$ cat config.mk
export PLATFORM = ihp-sg13g2
export DESIGN_NAME = ctr_scan_host
export DESIGN_NICKNAME = d
export VERILOG_FILES = /design/src/rtl/ctr_scan_host.sv
export SDC_FILE = /design/constraint.sdc
export NUM_CORES = 1
export LEC_CHECK = 0
export ABC_CLOCK_PERIOD_IN_PS = 1200
export BUFFER_PORTS_ARGS = -buffer_cell sg13g2_buf_2
export CAP_MARGIN = 0
export CORE_MARGIN = 17
export CORE_UTILIZATION = 49
export CTS_CLUSTER_DIAMETER = 150
export DETAILED_ROUTE_END_ITERATION = 8
export HOLD_SLACK_MARGIN = 0.08
export PLACE_DENSITY = 0.77
export SLEW_MARGIN = 10
export SYNTH_ARGS = -nofsm -noshare
export SYNTH_HDL_FRONTEND = slang
export SYNTH_SLANG_ARGS = --single-unit
$ cat constraint.sdc
create_clock -name clk -period 1.2 [get_ports clk]
set_clock_uncertainty 0.05 [all_clocks]
set_input_delay 0.24 -clock clk [delete_from_list [all_inputs] [get_ports clk]]
set_output_delay 0.24 -clock clk [all_outputs]
set_load 0.005 [all_outputs]
$ cat src/rtl/ctr_scan_host.sv
// Scan-port host for the 16-bit control register: shifts in a command frame,
// issues a one-cycle write or a handshaken read, and shifts read data back out.
module ctr_scan_host #(
    parameter int DW      = 16,
    parameter int TIMEOUT = 8
) (
    input  logic          clk,
    input  logic          rst_n,
    input  logic          scan_en,
    input  logic          scan_in,
    input  logic          scan_update,
    output logic          scan_out,
    output logic          ctr_wen,
    output logic          ctr_ren,
    output logic [DW-1:0] ctr_wdata,
    input  logic [DW-1:0] ctr_rdata,
    input  logic          ctr_ready,
    output logic          busy,
    output logic          err
);

    localparam int CW = $clog2(TIMEOUT);
    localparam logic [CW-1:0] CNT_LAST = CW'(TIMEOUT - 1);

    typedef enum logic [1:0] {IDLE, WRITE, READ} state_t;

    state_t        state, state_nxt;
    logic [DW:0]   shreg, shreg_nxt;
    logic          wen_nxt, ren_nxt, err_nxt;
    logic [DW-1:0] wdata_nxt;
    logic [CW-1:0] cnt, cnt_nxt;

    always_ff @(posedge clk or negedge rst_n) begin
        if (!rst_n) begin
            state     <= IDLE;
            shreg     <= '0;
            ctr_wen   <= 1'b0;
            ctr_ren   <= 1'b0;
            ctr_wdata <= '0;
            err       <= 1'b0;
            cnt       <= '0;
        end else begin
            state     <= state_nxt;
            shreg     <= shreg_nxt;
            ctr_wen   <= wen_nxt;
            ctr_ren   <= ren_nxt;
            ctr_wdata <= wdata_nxt;
            err       <= err_nxt;
            cnt       <= cnt_nxt;
        end
    end

    always_comb begin
        state_nxt = state;
        shreg_nxt = shreg;
        wen_nxt   = ctr_wen;
        ren_nxt   = ctr_ren;
        wdata_nxt = ctr_wdata;
        err_nxt   = err;
        cnt_nxt   = cnt;
        case (state)
            IDLE: begin
                // Update takes priority over shifting so the command is the pre-shift frame.
                if (scan_update) begin
                    err_nxt = 1'b0;
                    if (shreg[DW]) begin
                        wdata_nxt = shreg[DW-1:0];
                        wen_nxt   = 1'b1;
                        state_nxt = WRITE;
                    end else begin
                        ren_nxt   = 1'b1;
                        cnt_nxt   = '0;
                        state_nxt = READ;
                    end
                end else if (scan_en) begin
                    shreg_nxt = {shreg[DW-1:0], scan_in};
                end
            end
            WRITE: begin
                wen_nxt   = 1'b0;
                state_nxt = IDLE;
            end
            READ: begin
                // Ready on the last allowed cycle still wins over the timeout.
                if (ctr_ready) begin
                    shreg_nxt = {1'b1, ctr_rdata};
                    ren_nxt   = 1'b0;
                    state_nxt = IDLE;
                end else if (cnt == CNT_LAST) begin
                    shreg_nxt = '0;
                    err_nxt   = 1'b1;
                    ren_nxt   = 1'b0;
                    state_nxt = IDLE;
                end else begin
                    cnt_nxt = cnt + CW'(1);
                end
            end
            default: begin
                wen_nxt   = 1'b0;
                ren_nxt   = 1'b0;
                state_nxt = IDLE;
            end
        endcase
    end

    assign scan_out = shreg[DW];
    assign busy     = (state != IDLE);

endmodule

# ---- Word-level counts from Yosys, hierarchy flattened
# Index checks and enable logic that the tools add are counted.
dict set report classes {
  addsub 1
  eq_ne 12
  mux 27
  bitwise_logic 2
  reduce_logical 10
}
# op count
set ops {}
lappend ops {{17-bit two-way mux} 4}
lappend ops {{17-bit one-hot mux with 2 select lines} 1}
lappend ops {{2-bit inequality test, second input constant} 8}
lappend ops {{3-bit two-way mux} 4}
lappend ops {{4-bit AND reduction} 3}
lappend ops {{1-bit two-way mux} 9}
lappend ops {{2-bit two-way mux} 4}
lappend ops {{3-bit one-hot mux with 2 select lines} 1}
lappend ops {{3-bit AND reduction} 2}
lappend ops {{5-bit AND reduction} 1}
lappend ops {{1-bit one-hot mux with 2 select lines} 2}
lappend ops {{2-bit one-hot mux with 2 select lines} 1}
lappend ops {{2-bit nonzero test} 2}
lappend ops {{3-bit by 1-bit adder with 3-bit output, second input constant} 1}
lappend ops {{3-bit == test, second input constant} 1}
lappend ops {{3-bit inequality test, second input constant} 1}
lappend ops {{1-bit one-hot mux with 3 select lines} 1}
lappend ops {{2-bit by 1-bit == test with 1-bit output, second input constant} 1}
lappend ops {{2-bit == test, second input constant} 1}
lappend ops {{2-bit logical NOT} 1}
lappend ops {{1-bit inverter} 2}
lappend ops {{2-bit AND reduction} 1}
dict set report word_totals {
  ff_bits 41
  in_bits 22
  out_inout_bits 21
  word_cells 59
}

# ---- Logic depth before layout (Yosys ltp)
# Gate-level depths: netlist of the first run.
dict set report logic_depth {
  word_depth 4
  depth_mapped 6
  depth_no_buf 4
}

# ---- Least setup slack after synthesis of the first run
# OpenSTA, ideal clock, no wires.
dict set report synth_timing {
  path_kind {reg-to-reg}
  startpoint {register state[0]}
  endpoint {register shreg[0]}
  setup_ps 122
  t_arrival_ps 988
  t_required_ps 1028
  setup_slack_ps 40
  stages_incl_launch_ff 6
  path_buffers 1
  synth_period_minus_slack_ps 1160
  cell_sequence {dfrbpq_1 nand2b_2 nor3_2 nor3_2 buf_8 mux2_1}
}
dict set report synth_via {
  elab_chain_cells 3
  word_cells_on_any_way 8
  classes_between {eq/ne (4); mux (1); reduce/logical (3)}
}
# item line_no
set synth_rtl {}
lappend synth_rtl {{start: declaration} 27} ;# state_t state, state_nxt;
lappend synth_rtl {{start signal: assignment} 43} ;# state <= state_nxt;
lappend synth_rtl {{2-bit == test / 2-bit logical NOT (equally long branches)} 61} ;# case (state)
lappend synth_rtl {{3-bit inequality test (no source line) (tied with other cells)} n/a}
lappend synth_rtl {{4-bit AND reduction (no source line)} n/a}
lappend synth_rtl {{end signal: assignment} 44} ;# shreg <= shreg_nxt;
lappend synth_rtl {{end: declaration} 28} ;# logic [DW:0] shreg, shreg_nxt;
# Several ways; a longest one is shown, not always the timed one.
# A chain may end at the register's enable or synchronous reset.

# ---- Worst setup path in the final report of the first run
dict set report layout_timing {
  startpoint {register state[0]}
  endpoint {register shreg[5]}
}
# The elaborated chain is that of the path after synthesis.

==> flow_summary.json, run 1 <==
{
  "multi_input_area_mm2": 0.00123,
  "hp-class": "input pin to flop",
  "place.gp.congestion": 0.491,
  "track_usage": 0.0630,
  "grt-ovfl-total": 0,
  "worst-endpoint-required_ns": 1.26,
  "p_int_mw": 3.69,
  "synth_compound_area_frac": 0.0952,
  "drt_pass1_iterations": 4,
  "post_drt_wl_per_cell_um": 24.1,
  "syn2layout_area_growth_pct": 18.7,
  "synthesis.area_mm2": 0.00345,
  "combPwrFrac": 0.292,
  "taps": 0,
  "place_ws_ns": 0.0629,
  "cap_violations": 0,
  "seq_area_mm2": 0.00201,
  "grt_max_degree": 9,
  "clkPwrFrac": 0.125,
  "synth_xor_area_frac": 0,
  "finalPower_mw": 4.81,
  "n_fill_cell": 336,
  "layout-drive-gt1-share": 0.278,
  "period_share": 0.936,
  "vias": 1409,
  "clk_latency_ns": 0.23,
  "critPathSlowestCell": "dfrbpq_1",
  "pwr-share-seq": 0.583,
  "antenna_left": 0,
  "hold_viol": 0,
  "drc": 0,
  "muxShareOfSynthArea": 0.146,
  "port_buffers": 42,
  "clkTransAtPathRegs_ns": 0.04,
  "hpwl_um": 4690,
  "cts-root-buf": "buf_4",
  "criticalPathCategory": "flop to flop",
  "cts_tree": "done",
  "antenna_found_initial": 0,
  "viasPerCell": 5.68,
  "num_rows": 21,
  "cts_setup_buffers": 0,
  "clock.fmax_mhz": 890,
  "worst_slew_pin_slew_ns": 0.226,
  "die_area_mm2": 0.0139,
  "report.final.slew_viol_count": 0,
  "drv_fanout": 0,
  "end_kind": "flop",
  "h-tree-depth": 3,
  "crit_top_cell": "nor3_2",
  "period_needed_ns": 1.12,
  "tns_ns": 0,
  "p_switching_mw": 1.12,
  "dr.first_iter.drc_count": 107,
  "die_y_um": 118,
  "rsz0062_at_grt": "false",
  "fin_util": 0.617,
  "grt_pass1_wl_um": 9500,
  "cts_inserted_buffers": 9,
  "syn_area_per_cell_um2": 19.6,
  "slowest_delay_ns": 0.26,
  "power.density_mw_per_mm2": 1170,
  "num_io_pins": 43,
  "fp.dieW_um": 118,
  "peakVddDrop_mv": 13.8,
  "start_util": 0.520,
  "ys_seq_elements": 41,
  "synth_comb_area_leader": "multiplexers",
  "yosys.area_share.simple": 0.115,
  "core_area_mm2": 0.00663,
  "synth.distinct_cells": 20,
  "path_cells": "nand2b_2 > nor3_2 > nor3_2 > buf_1 > mux2_1",
  "cts.sinks": 41,
  "wirelength_um": 5990,
  "finish.net_count": 265,
  "start_kind": "flop",
  "p_leak_nw": 181,
  "outcome": "finished clean",
  "worst_slack_ns": 0.0765,
  "setup_viol_count_final": 0,
  "worstPathArrival_ns": 1.18,
  "antennaDiodeCount": 0,
  "grt_pass1_vias": 1505,
  "ys_seq_area_frac": 0.582,
  "slew_headroom": 0.910,
  "netlist_instances": 176,
  "clock_path_buffers": 2,
  "path_max_fanout": 7,
  "p_sw_frac": 0.233,
  "syn-num-nets": 198,
  "yosysWarnings": 1
}
[cell type report]
type | instances | area share
Clock buffer | 9 | 0.0319
Timing Repair Buffer | 66 | 0.141
Multi-Input combinational cell | 105 | 0.301
Sequential cell | 41 | 0.491
Inverter | 20 | 0.0266
Clock inverter | 7 | 0.00931
[power groups by stage]
stage	logic (mW)	clock network [mW]	registers [mW]
3_3_place_gp	1.37	0	2.81
3_5_place_dp	1.40	0	2.83
2_1_floorplan	0.930	0	2.79
5_1_grt	1.55	0.675	2.85
4_1_cts	1.41	0.621	2.81
6_report	1.40	0.603	2.80
[metal layers]
metal,routed length [um],vias up,global-route usage
Metal5,0,-,0
Metal4,180,0,0
Metal3,2450,40,0.0897
Metal2,3360,605,0.173
Metal1,-,764,-
[Yosys cell counts]
cell type,number,area [um2]
a21o_1,3,38.1
a21oi_1,5,45.4
and3_1,1,12.7
buf_1,8,58.1
buf_8,2,47.2
dfrbpq_1,41,2010
inv_1,20,109
mux2_1,20,363
mux2_2,7,140
nand2_1,7,50.8
nand2b_1,3,27.2
nand2b_2,1,14.5
nand3_1,18,163
nor2_1,4,29.0
nor2b_1,2,18.1
nor3_1,2,18.1
nor3_2,2,32.7
o21ai_1,27,245
or2_1,2,18.1
or2_2,1,10.9
[worst paths after layout]
kind	startpoint	end	slack (ns)	depth (start not counted)
setup reg to reg	state[0]	shreg[5]	0.08	5
hold / removal	scan_update	ctr_wen	0.18	3
max in group asynchronous	rst_n	ctr_wdata[7]	0.61	2
hold reg to reg	ctr_wdata[14]	ctr_wdata[14]	0.23	2
min in group asynchronous	rst_n	shreg[4]	0.20	1
setup / recovery	state[0]	shreg[5]	0.08	5
[cell families (layout without fill, tap and decap cells)]
family,Yosys count,count (layout)
simple gates,43,43
flops,41,41
compound gates,35,35
buf+inv,30,102
mux,27,27
[registers in the layout (all words and copies together) (netlist names)]
register	count
cnt	3
ctr_ren	1
ctr_wdata	16
ctr_wen	1
err	1
shreg	17
state	2
[through the flow]
| step | cell area (um2) | hold slack, ns | instances |
|---|---|---|---|
| 6_report | 4090 | 0.177 | 248 |
| 4_1_cts | 4090 | 0.164 | 248 |
| 2_1_floorplan | 3450 | 0.219 | 176 |
| 5_1_grt | 4090 | 0.155 | 248 |
| 3_5_place_dp | 3920 | 0.226 | 232 |
| 3_3_place_gp | 3920 | 0.222 | 232 |
[worst max-delay path, delay by kind of cell (launching register included)]
| family | cells | cell delay [ns] |
|---|---|---|
| simple gates | 3 | 0.32 |
| flops | 1 | 0.26 |
| mux | 1 | 0.19 |
| buf+inv | 1 | 0.18 |
[what timing repair did]
| item | 4_1_cts | 5_1_grt |
|---|---|---|
| endpoints found under the setup margin | 0 | 7 |
| resized for setup | 0 | 3 |
| hold buffers | 0 | 0 |
[cell usage in the layout (no fill, tap or decap), types with 3 or more instances in the layout]
cell	instances
mux2_2	7
nor2_1	4
a21o_1	3
buf_4	11
inv_1	27
nand2b_1	3
mux2_1	20
nand2_1	7
nand3_1	18
buf_2	46
o21ai_1	27
buf_1	18
dfrbpq_1	41
a21oi_1	5
Power figures use the tool's default switching activity.
==> run 2, diff against run 1 <==
==> constraint.sdc (replaced) <==
create_clock -name clk -period 1.2 [get_ports clk]
set_clock_uncertainty 0.05 [all_clocks]
set_input_delay 0 -clock clk [delete_from_list [all_inputs] [get_ports clk]]
set_output_delay 0 -clock clk [all_outputs]
set_load 0.005 [all_outputs]
==> run 2 against run 1 <==
Against the previous run: cell count is 8.9% higher; register-to-register slack lost 0.03 ns; first-iteration DRC count decreased by 5.6%; cell area up 8.2%; die area unchanged; critical path depth stayed put; sequential power is essentially flat; clock power grew 2%; critical endpoint is now shreg[11].
==> flow_summary.json, run 2 (synthesis gave the netlist of run 1 again) <==
{
  "start_util": 0.520,
  "setup_viol_count_final": 0,
  "fin_area_mm2": 0.00443,
  "port_buffers": 42,
  "regMostFlops": "shreg",
  "worst_slack_ns": 0.0464,
  "dpl_cell_area_mm2": 0.00394,
  "hpwl_um": 4660,
  "start_kind": "flop",
  "fin_util": 0.668,
  "p_leak_nw": 168,
  "rsz0062_at_grt": "true",
  "reg.largest.list": "shreg x17, ctr_wdata x16, cnt x3",
  "die_area_mm2": 0.0139,
  "cts_inserted_buffers": 9,
  "wirelength_um": 6350,
  "grt-ovfl-total": 0,
  "antennaDiodeCount": 0,
  "clock_path_buffers": 2,
  "slew_headroom": 0.926,
  "place_ws_ns": 0.0509,
  "fp.dieW_um": 118,
  "num_io_pins": 43,
  "grtUsagemetal3": 0.0928,
  "worst-endpoint-required_ns": 1.26,
  "layout_common_cells": "51 x buf_2, 40 x dfrbpq_1, 27 x inv_1, 27 x o21ai_1, 20 x mux2_1",
  "peakVddDrop_mv": 13.5,
  "rr_worst_depth": 5,
  "cap_violations": 0,
  "taps": 0,
  "syn2layout_area_growth_pct": 28.5,
  "worst_slew_pin_slew_ns": 0.185,
  "n_fill_cell": 319,
  "grt_pass1_wl_um": 10000,
  "grt_max_degree": 9,
  "metal2_usage": 0.184,
  "h-tree-depth": 3,
  "clk_latency_ns": 0.23,
  "top_usage_layer": "Metal2",
  "drv_fanout": 0,
  "period_share": 0.961,
  "placed_cells": 235,
  "hold_viol": 0,
  "layout.cells.non_filler": 270,
  "viasPerCell": 5.57,
  "core_area_mm2": 0.00663,
  "r2r_slack_ns": 0.05,
  "min-delay-start": "scan_en",
  "grt_use_metal4": 0,
  "antenna_found_initial": 0,
  "cts-root-buf": "buf_4",
  "end_kind": "flop",
  "layout-drive-gt1-share": 0.274,
  "largest_reg_flops": 17,
  "worstPathArrival_ns": 1.21,
  "outcome": "finished clean",
  "drt_pass1_iterations": 4,
  "hp-class": "input pin to flop",
  "clkTransAtPathRegs_ns": 0.05,
  "finalPower_mw": 4.86,
  "clock.fmax_mhz": 867,
  "place.gp.congestion": 0.501,
  "power.density_mw_per_mm2": 1100,
  "finish.net_count": 287,
  "path_max_fanout": 8,
  "worstHoldEndpoint": "shreg[1]",
  "post_drt_wl_per_cell_um": 23.5,
  "track_usage": 0.0662,
  "num_rows": 21,
  "criticalPathCategory": "flop to flop",
  "vias": 1504,
  "rr_startpoint": "cnt[1]",
  "cts.sinks": 41,
  "drc": 0,
  "dr.first_iter.drc_count": 101,
  "cts_tree": "done",
  "antenna_left": 0,
  "report.final.slew_viol_count": 0,
  "period_needed_ns": 1.15,
  "r2r_end": "shreg[11]",
  "final_common_cell": "buf_2",
  "die_y_um": 118,
  "grt_pass1_vias": 1556,
  "hold_depth": 4
}
[run 2: changes by cell type in the layout (fill, tap and decap cells not counted), sizes merged]
| cell | previous run | this run |
|---|---|---|
| buf | 75 | 78 |
| dlygate4sd3 | 0 | 19 |
[run 2: worst max-delay path by stage]
| stage | startpoint | to | slack [ns] |
|---|---|---|---|
| global placement | cnt[1] | shreg[11] | 0.08 |
| global route | cnt[1] | shreg[11] | -0.02 |
| floorplan | state[0] | shreg[0] | 0.04 |
| CTS | state[1] | shreg[0] | 0.03 |
| finish | cnt[1] | shreg[11] | 0.05 |
| detailed placement | state[1] | shreg[0] | 0.05 |
[run 2: timing repair]
item,CTS,global route
endpoints found under the setup margin,0,18
hold buffers,19,0
resized for setup,0,4
setup buffers,0,0
endpoints found under the hold margin,22,0
[run 2: metrics by stage]
step / setup TNS [ns] / hold WS (ns)
6_report: 0 / 0.0903
3_5_place_dp: 0 / 0.156
5_1_grt: -0.0746 / 0.0844
3_3_place_gp: 0 / 0.154
2_1_floorplan: 0 / 0.0470
4_1_cts: 0 / 0.0844
[run 2: routing by layer]
metal	wire, um	part of all wire
Metal2	3700	0.58
Metal3	2490	0.39
Metal4	160	0.025
Metal5	0	0
[run 2: cell type report]
cell class / count / area [um2] / area share
inverter: 20 / 109 / 0.0246
multi-input combinational: 105 / 1230 / 0.278
clock buffer: 9 / 131 / 0.0295
timing repair buffer: 88 / 911 / 0.206
sequential: 41 / 2010 / 0.454
clock inverter: 7 / 38.1 / 0.00860
[run 2: critical path, cell delays in order (launching register included)]
cell      delay (ns)
dfrbpq_1        0.23
and3_1          0.16
nor3_2          0.06
nor3_2          0.16
buf_4           0.18
mux2_2          0.19
[run 2: where the power goes]
part	total [mW]	switching, mW	internal, mW
sequential	2.81	0.210	2.60
combinational	1.43	0.602	0.824
clock	0.618	0.325	0.293
total	4.86	1.14	3.72
==> run 3, diff against run 2 <==
Settings changed: ABC_AREA set to 1, CORE_UTILIZATION 49 to 50, HOLD_SLACK_MARGIN 0.08 to 0.05, PLACE_DENSITY 0.77 to 0.78.
==> run 3 against run 2 <==
Against the previous run: critical path depth grew 3; synthesized area rose by 8.5%; via count up 24%; sequential power rose by 3%; routed wire length up 11%; synthesized cell count is 44% higher; register-to-register slack improved by 0.05 ns.
==> flow_summary.json, run 3 <==
{
  "outcome": "finished clean",
  "drv_fanout": 0,
  "layout_common_cells": "90 x nand2_1, 50 x buf_2, 41 x dfrbpq_1, 40 x nand3_1, 31 x inv_1",
  "synthFlopType": "dfrbpq_1",
  "synthTopCellsByArea": "dfrbpq_1 54%, nand2_1 17%, nand3_1 9.7%",
  "antennaDiodeCount": 0,
  "synth_xor_area_frac": 0,
  "port_buffers": 42,
  "vias": 1872,
  "criticalPathCategory": "flop to flop",
  "peakVddDrop_mv": 9.78,
  "period_needed_ns": 1.10,
  "power.density_mw_per_mm2": 1070,
  "dr.first_iter.drc_count": 145,
  "report.final.slew_viol_count": 0,
  "yosysWarnings": 1,
  "worst-endpoint-required_ns": 1.26,
  "placed_cells": 307,
  "netlist_instances": 253,
  "wirelength_um": 7030,
  "hp-class": "input pin to flop",
  "cts-root-buf": "buf_4",
  "post_drt_wl_per_cell_um": 20.4,
  "regMostFlops": "shreg",
  "layout-drive-gt1-share": 0.221,
  "worst_slack_ns": 0.0975,
  "slew_headroom": 0.907,
  "fin_util": 0.657,
  "synth_top_area_share": 0.537,
  "ys_seq_elements": 41,
  "clkPwrFrac": 0.119,
  "core_area_mm2": 0.00715,
  "finalPower_mw": 5.05,
  "viasPerCell": 5.44,
  "p_sw_frac": 0.284,
  "final_common_cell": "nand2_1",
  "syn-num-nets": 275,
  "start_kind": "flop",
  "cts.sinks": 41,
  "rr_worst_depth": 8,
  "synth_comb_area_leader": "simple AND/OR/NAND/NOR gates",
  "num_io_pins": 43,
  "die_area_mm2": 0.0145,
  "clkTransAtPathRegs_ns": 0.05,
  "p_int_mw": 3.61,
  "hpwl_um": 5110,
  "drt_pass1_iterations": 4,
  "fp.dieW_um": 121,
  "finish.net_count": 361,
  "reg.largest.list": "shreg x17, ctr_wdata x16, cnt x3",
  "synth_most_common_cell": "nand2_1",
  "worstPathArrival_ns": 1.16,
  "cts_tree": "done",
  "antenna_found_initial": 0,
  "clock.fmax_mhz": 907,
  "yosys.area_share.simple": 0.341,
  "tns_ns": 0,
  "place_ws_ns": 0.0727,
  "worst_slew_pin_slew_ns": 0.232,
  "dpl_cell_area_mm2": 0.00418,
  "hold_slack_ns": 0.109,
  "grt_max_degree": 9,
  "clk_latency_ns": 0.23,
  "synth.distinct_cells": 17,
  "hold_depth": 5,
  "p_switching_mw": 1.43,
  "period_share": 0.919,
  "cap_violations": 0,
  "start_util": 0.524,
  "combPwrFrac": 0.306,
  "h-tree-depth": 3,
  "setup_viol_count_final": 0,
  "rsz0062_at_grt": "false",
  "clock_path_buffers": 2,
  "taps": 0,
  "end_kind": "flop",
  "yosysTopAreaCell": "dfrbpq_1",
  "grt-ovfl-total": 0,
  "ys_seq_area_frac": 0.537,
  "num_rows": 22,
  "hold_viol": 0,
  "synth_commonest_cells": "90 x nand2_1, 41 x dfrbpq_1, 40 x nand3_1",
  "synth_compound_area_frac": 0.0436,
  "fin_area_mm2": 0.00470,
  "drc": 0,
  "pwr-share-seq": 0.575,
  "cts_inserted_buffers": 9,
  "syn2layout_area_growth_pct": 25.6,
  "place.gp.congestion": 0.486,
  "syn_area_per_cell_um2": 14.8,
  "antenna_left": 0,
  "synthesis.area_mm2": 0.00374,
  "grt_pass1_vias": 1842,
  "muxShareOfSynthArea": 0,
  "track_usage": 0.0696,
  "grt_pass1_wl_um": 11000,
  "die_y_um": 121,
  "largest_reg_flops": 17,
  "p_leak_nw": 181,
  "layout.cells.non_filler": 344,
  "path_max_fanout": 7
}
## run 3: final timing paths
| path | from | to | slack, ns |
|---|---|---|---|
| hold reg to reg | ctr_wdata[13] | ctr_wdata[13] | 0.24 |
| setup / recovery | state[1] | shreg[5] | 0.1 |
| setup reg to reg | state[1] | shreg[5] | 0.1 |
| hold / removal | scan_en | shreg[2] | 0.11 |
| min in group asynchronous | rst_n | state[0] | 0.31 |
| max in group asynchronous | rst_n | cnt[2] | 0.48 |
## run 3: layout make-up
| type | instances | area (um2) |
|---|---|---|
| clock buffers | 9 | 131 |
| clock inverters | 7 | 38.1 |
| fillers | 366 | 2450 |
| inverters | 24 | 131 |
| multi-input cells | 174 | 1440 |
| flip-flops and latches | 41 | 2010 |
| repair buffers | 89 | 951 |
## run 3: logic make-up after synthesis
kind of cell | Yosys count
AND/OR/NAND/NOR | 156
flip-flops | 41
buffers and inverters | 38
AO/OA/AOI/OAI | 18
## run 3: per-layer routing
metal / part of all wire / vias to the layer above / global-route usage / routed length, um
Metal1: - / 1006 / - / -
Metal2: 0.53 / 821 / 0.175 / 3720
Metal3: 0.43 / 45 / 0.107 / 3030
Metal4: 0.040 / 0 / 0.00559 / 280
Metal5: 0 / - / 0 / 0
## run 3: repair_timing
item	4_1_cts	5_1_grt
resized for setup	0	6
setup buffers	0	1
endpoints found under the setup margin	0	16
hold buffers	20	0
hold endpoints to repair	19	0
## run 3: power by group through the flow
| stage | sequential [mW] | combinational [mW] | clock, mW |
|---|---|---|---|
| floorplan | 2.85 | 0.972 | 0 |
| global placement | 2.92 | 1.45 | 0 |
| detailed placement | 2.92 | 1.47 | 0 |
| CTS | 2.90 | 1.53 | 0.613 |
| global route | 2.95 | 1.74 | 0.667 |
| finish | 2.90 | 1.55 | 0.601 |
## run 3: critical path, cell delays in order, from the launching register on
cell      delay [ns]
dfrbpq_1        0.22
inv_1           0.05
nor2_2          0.11
buf_2           0.14
buf_2           0.12
nand3_1         0.08
nand2_1         0.05
nand3_1         0.10
nand2_1         0.06
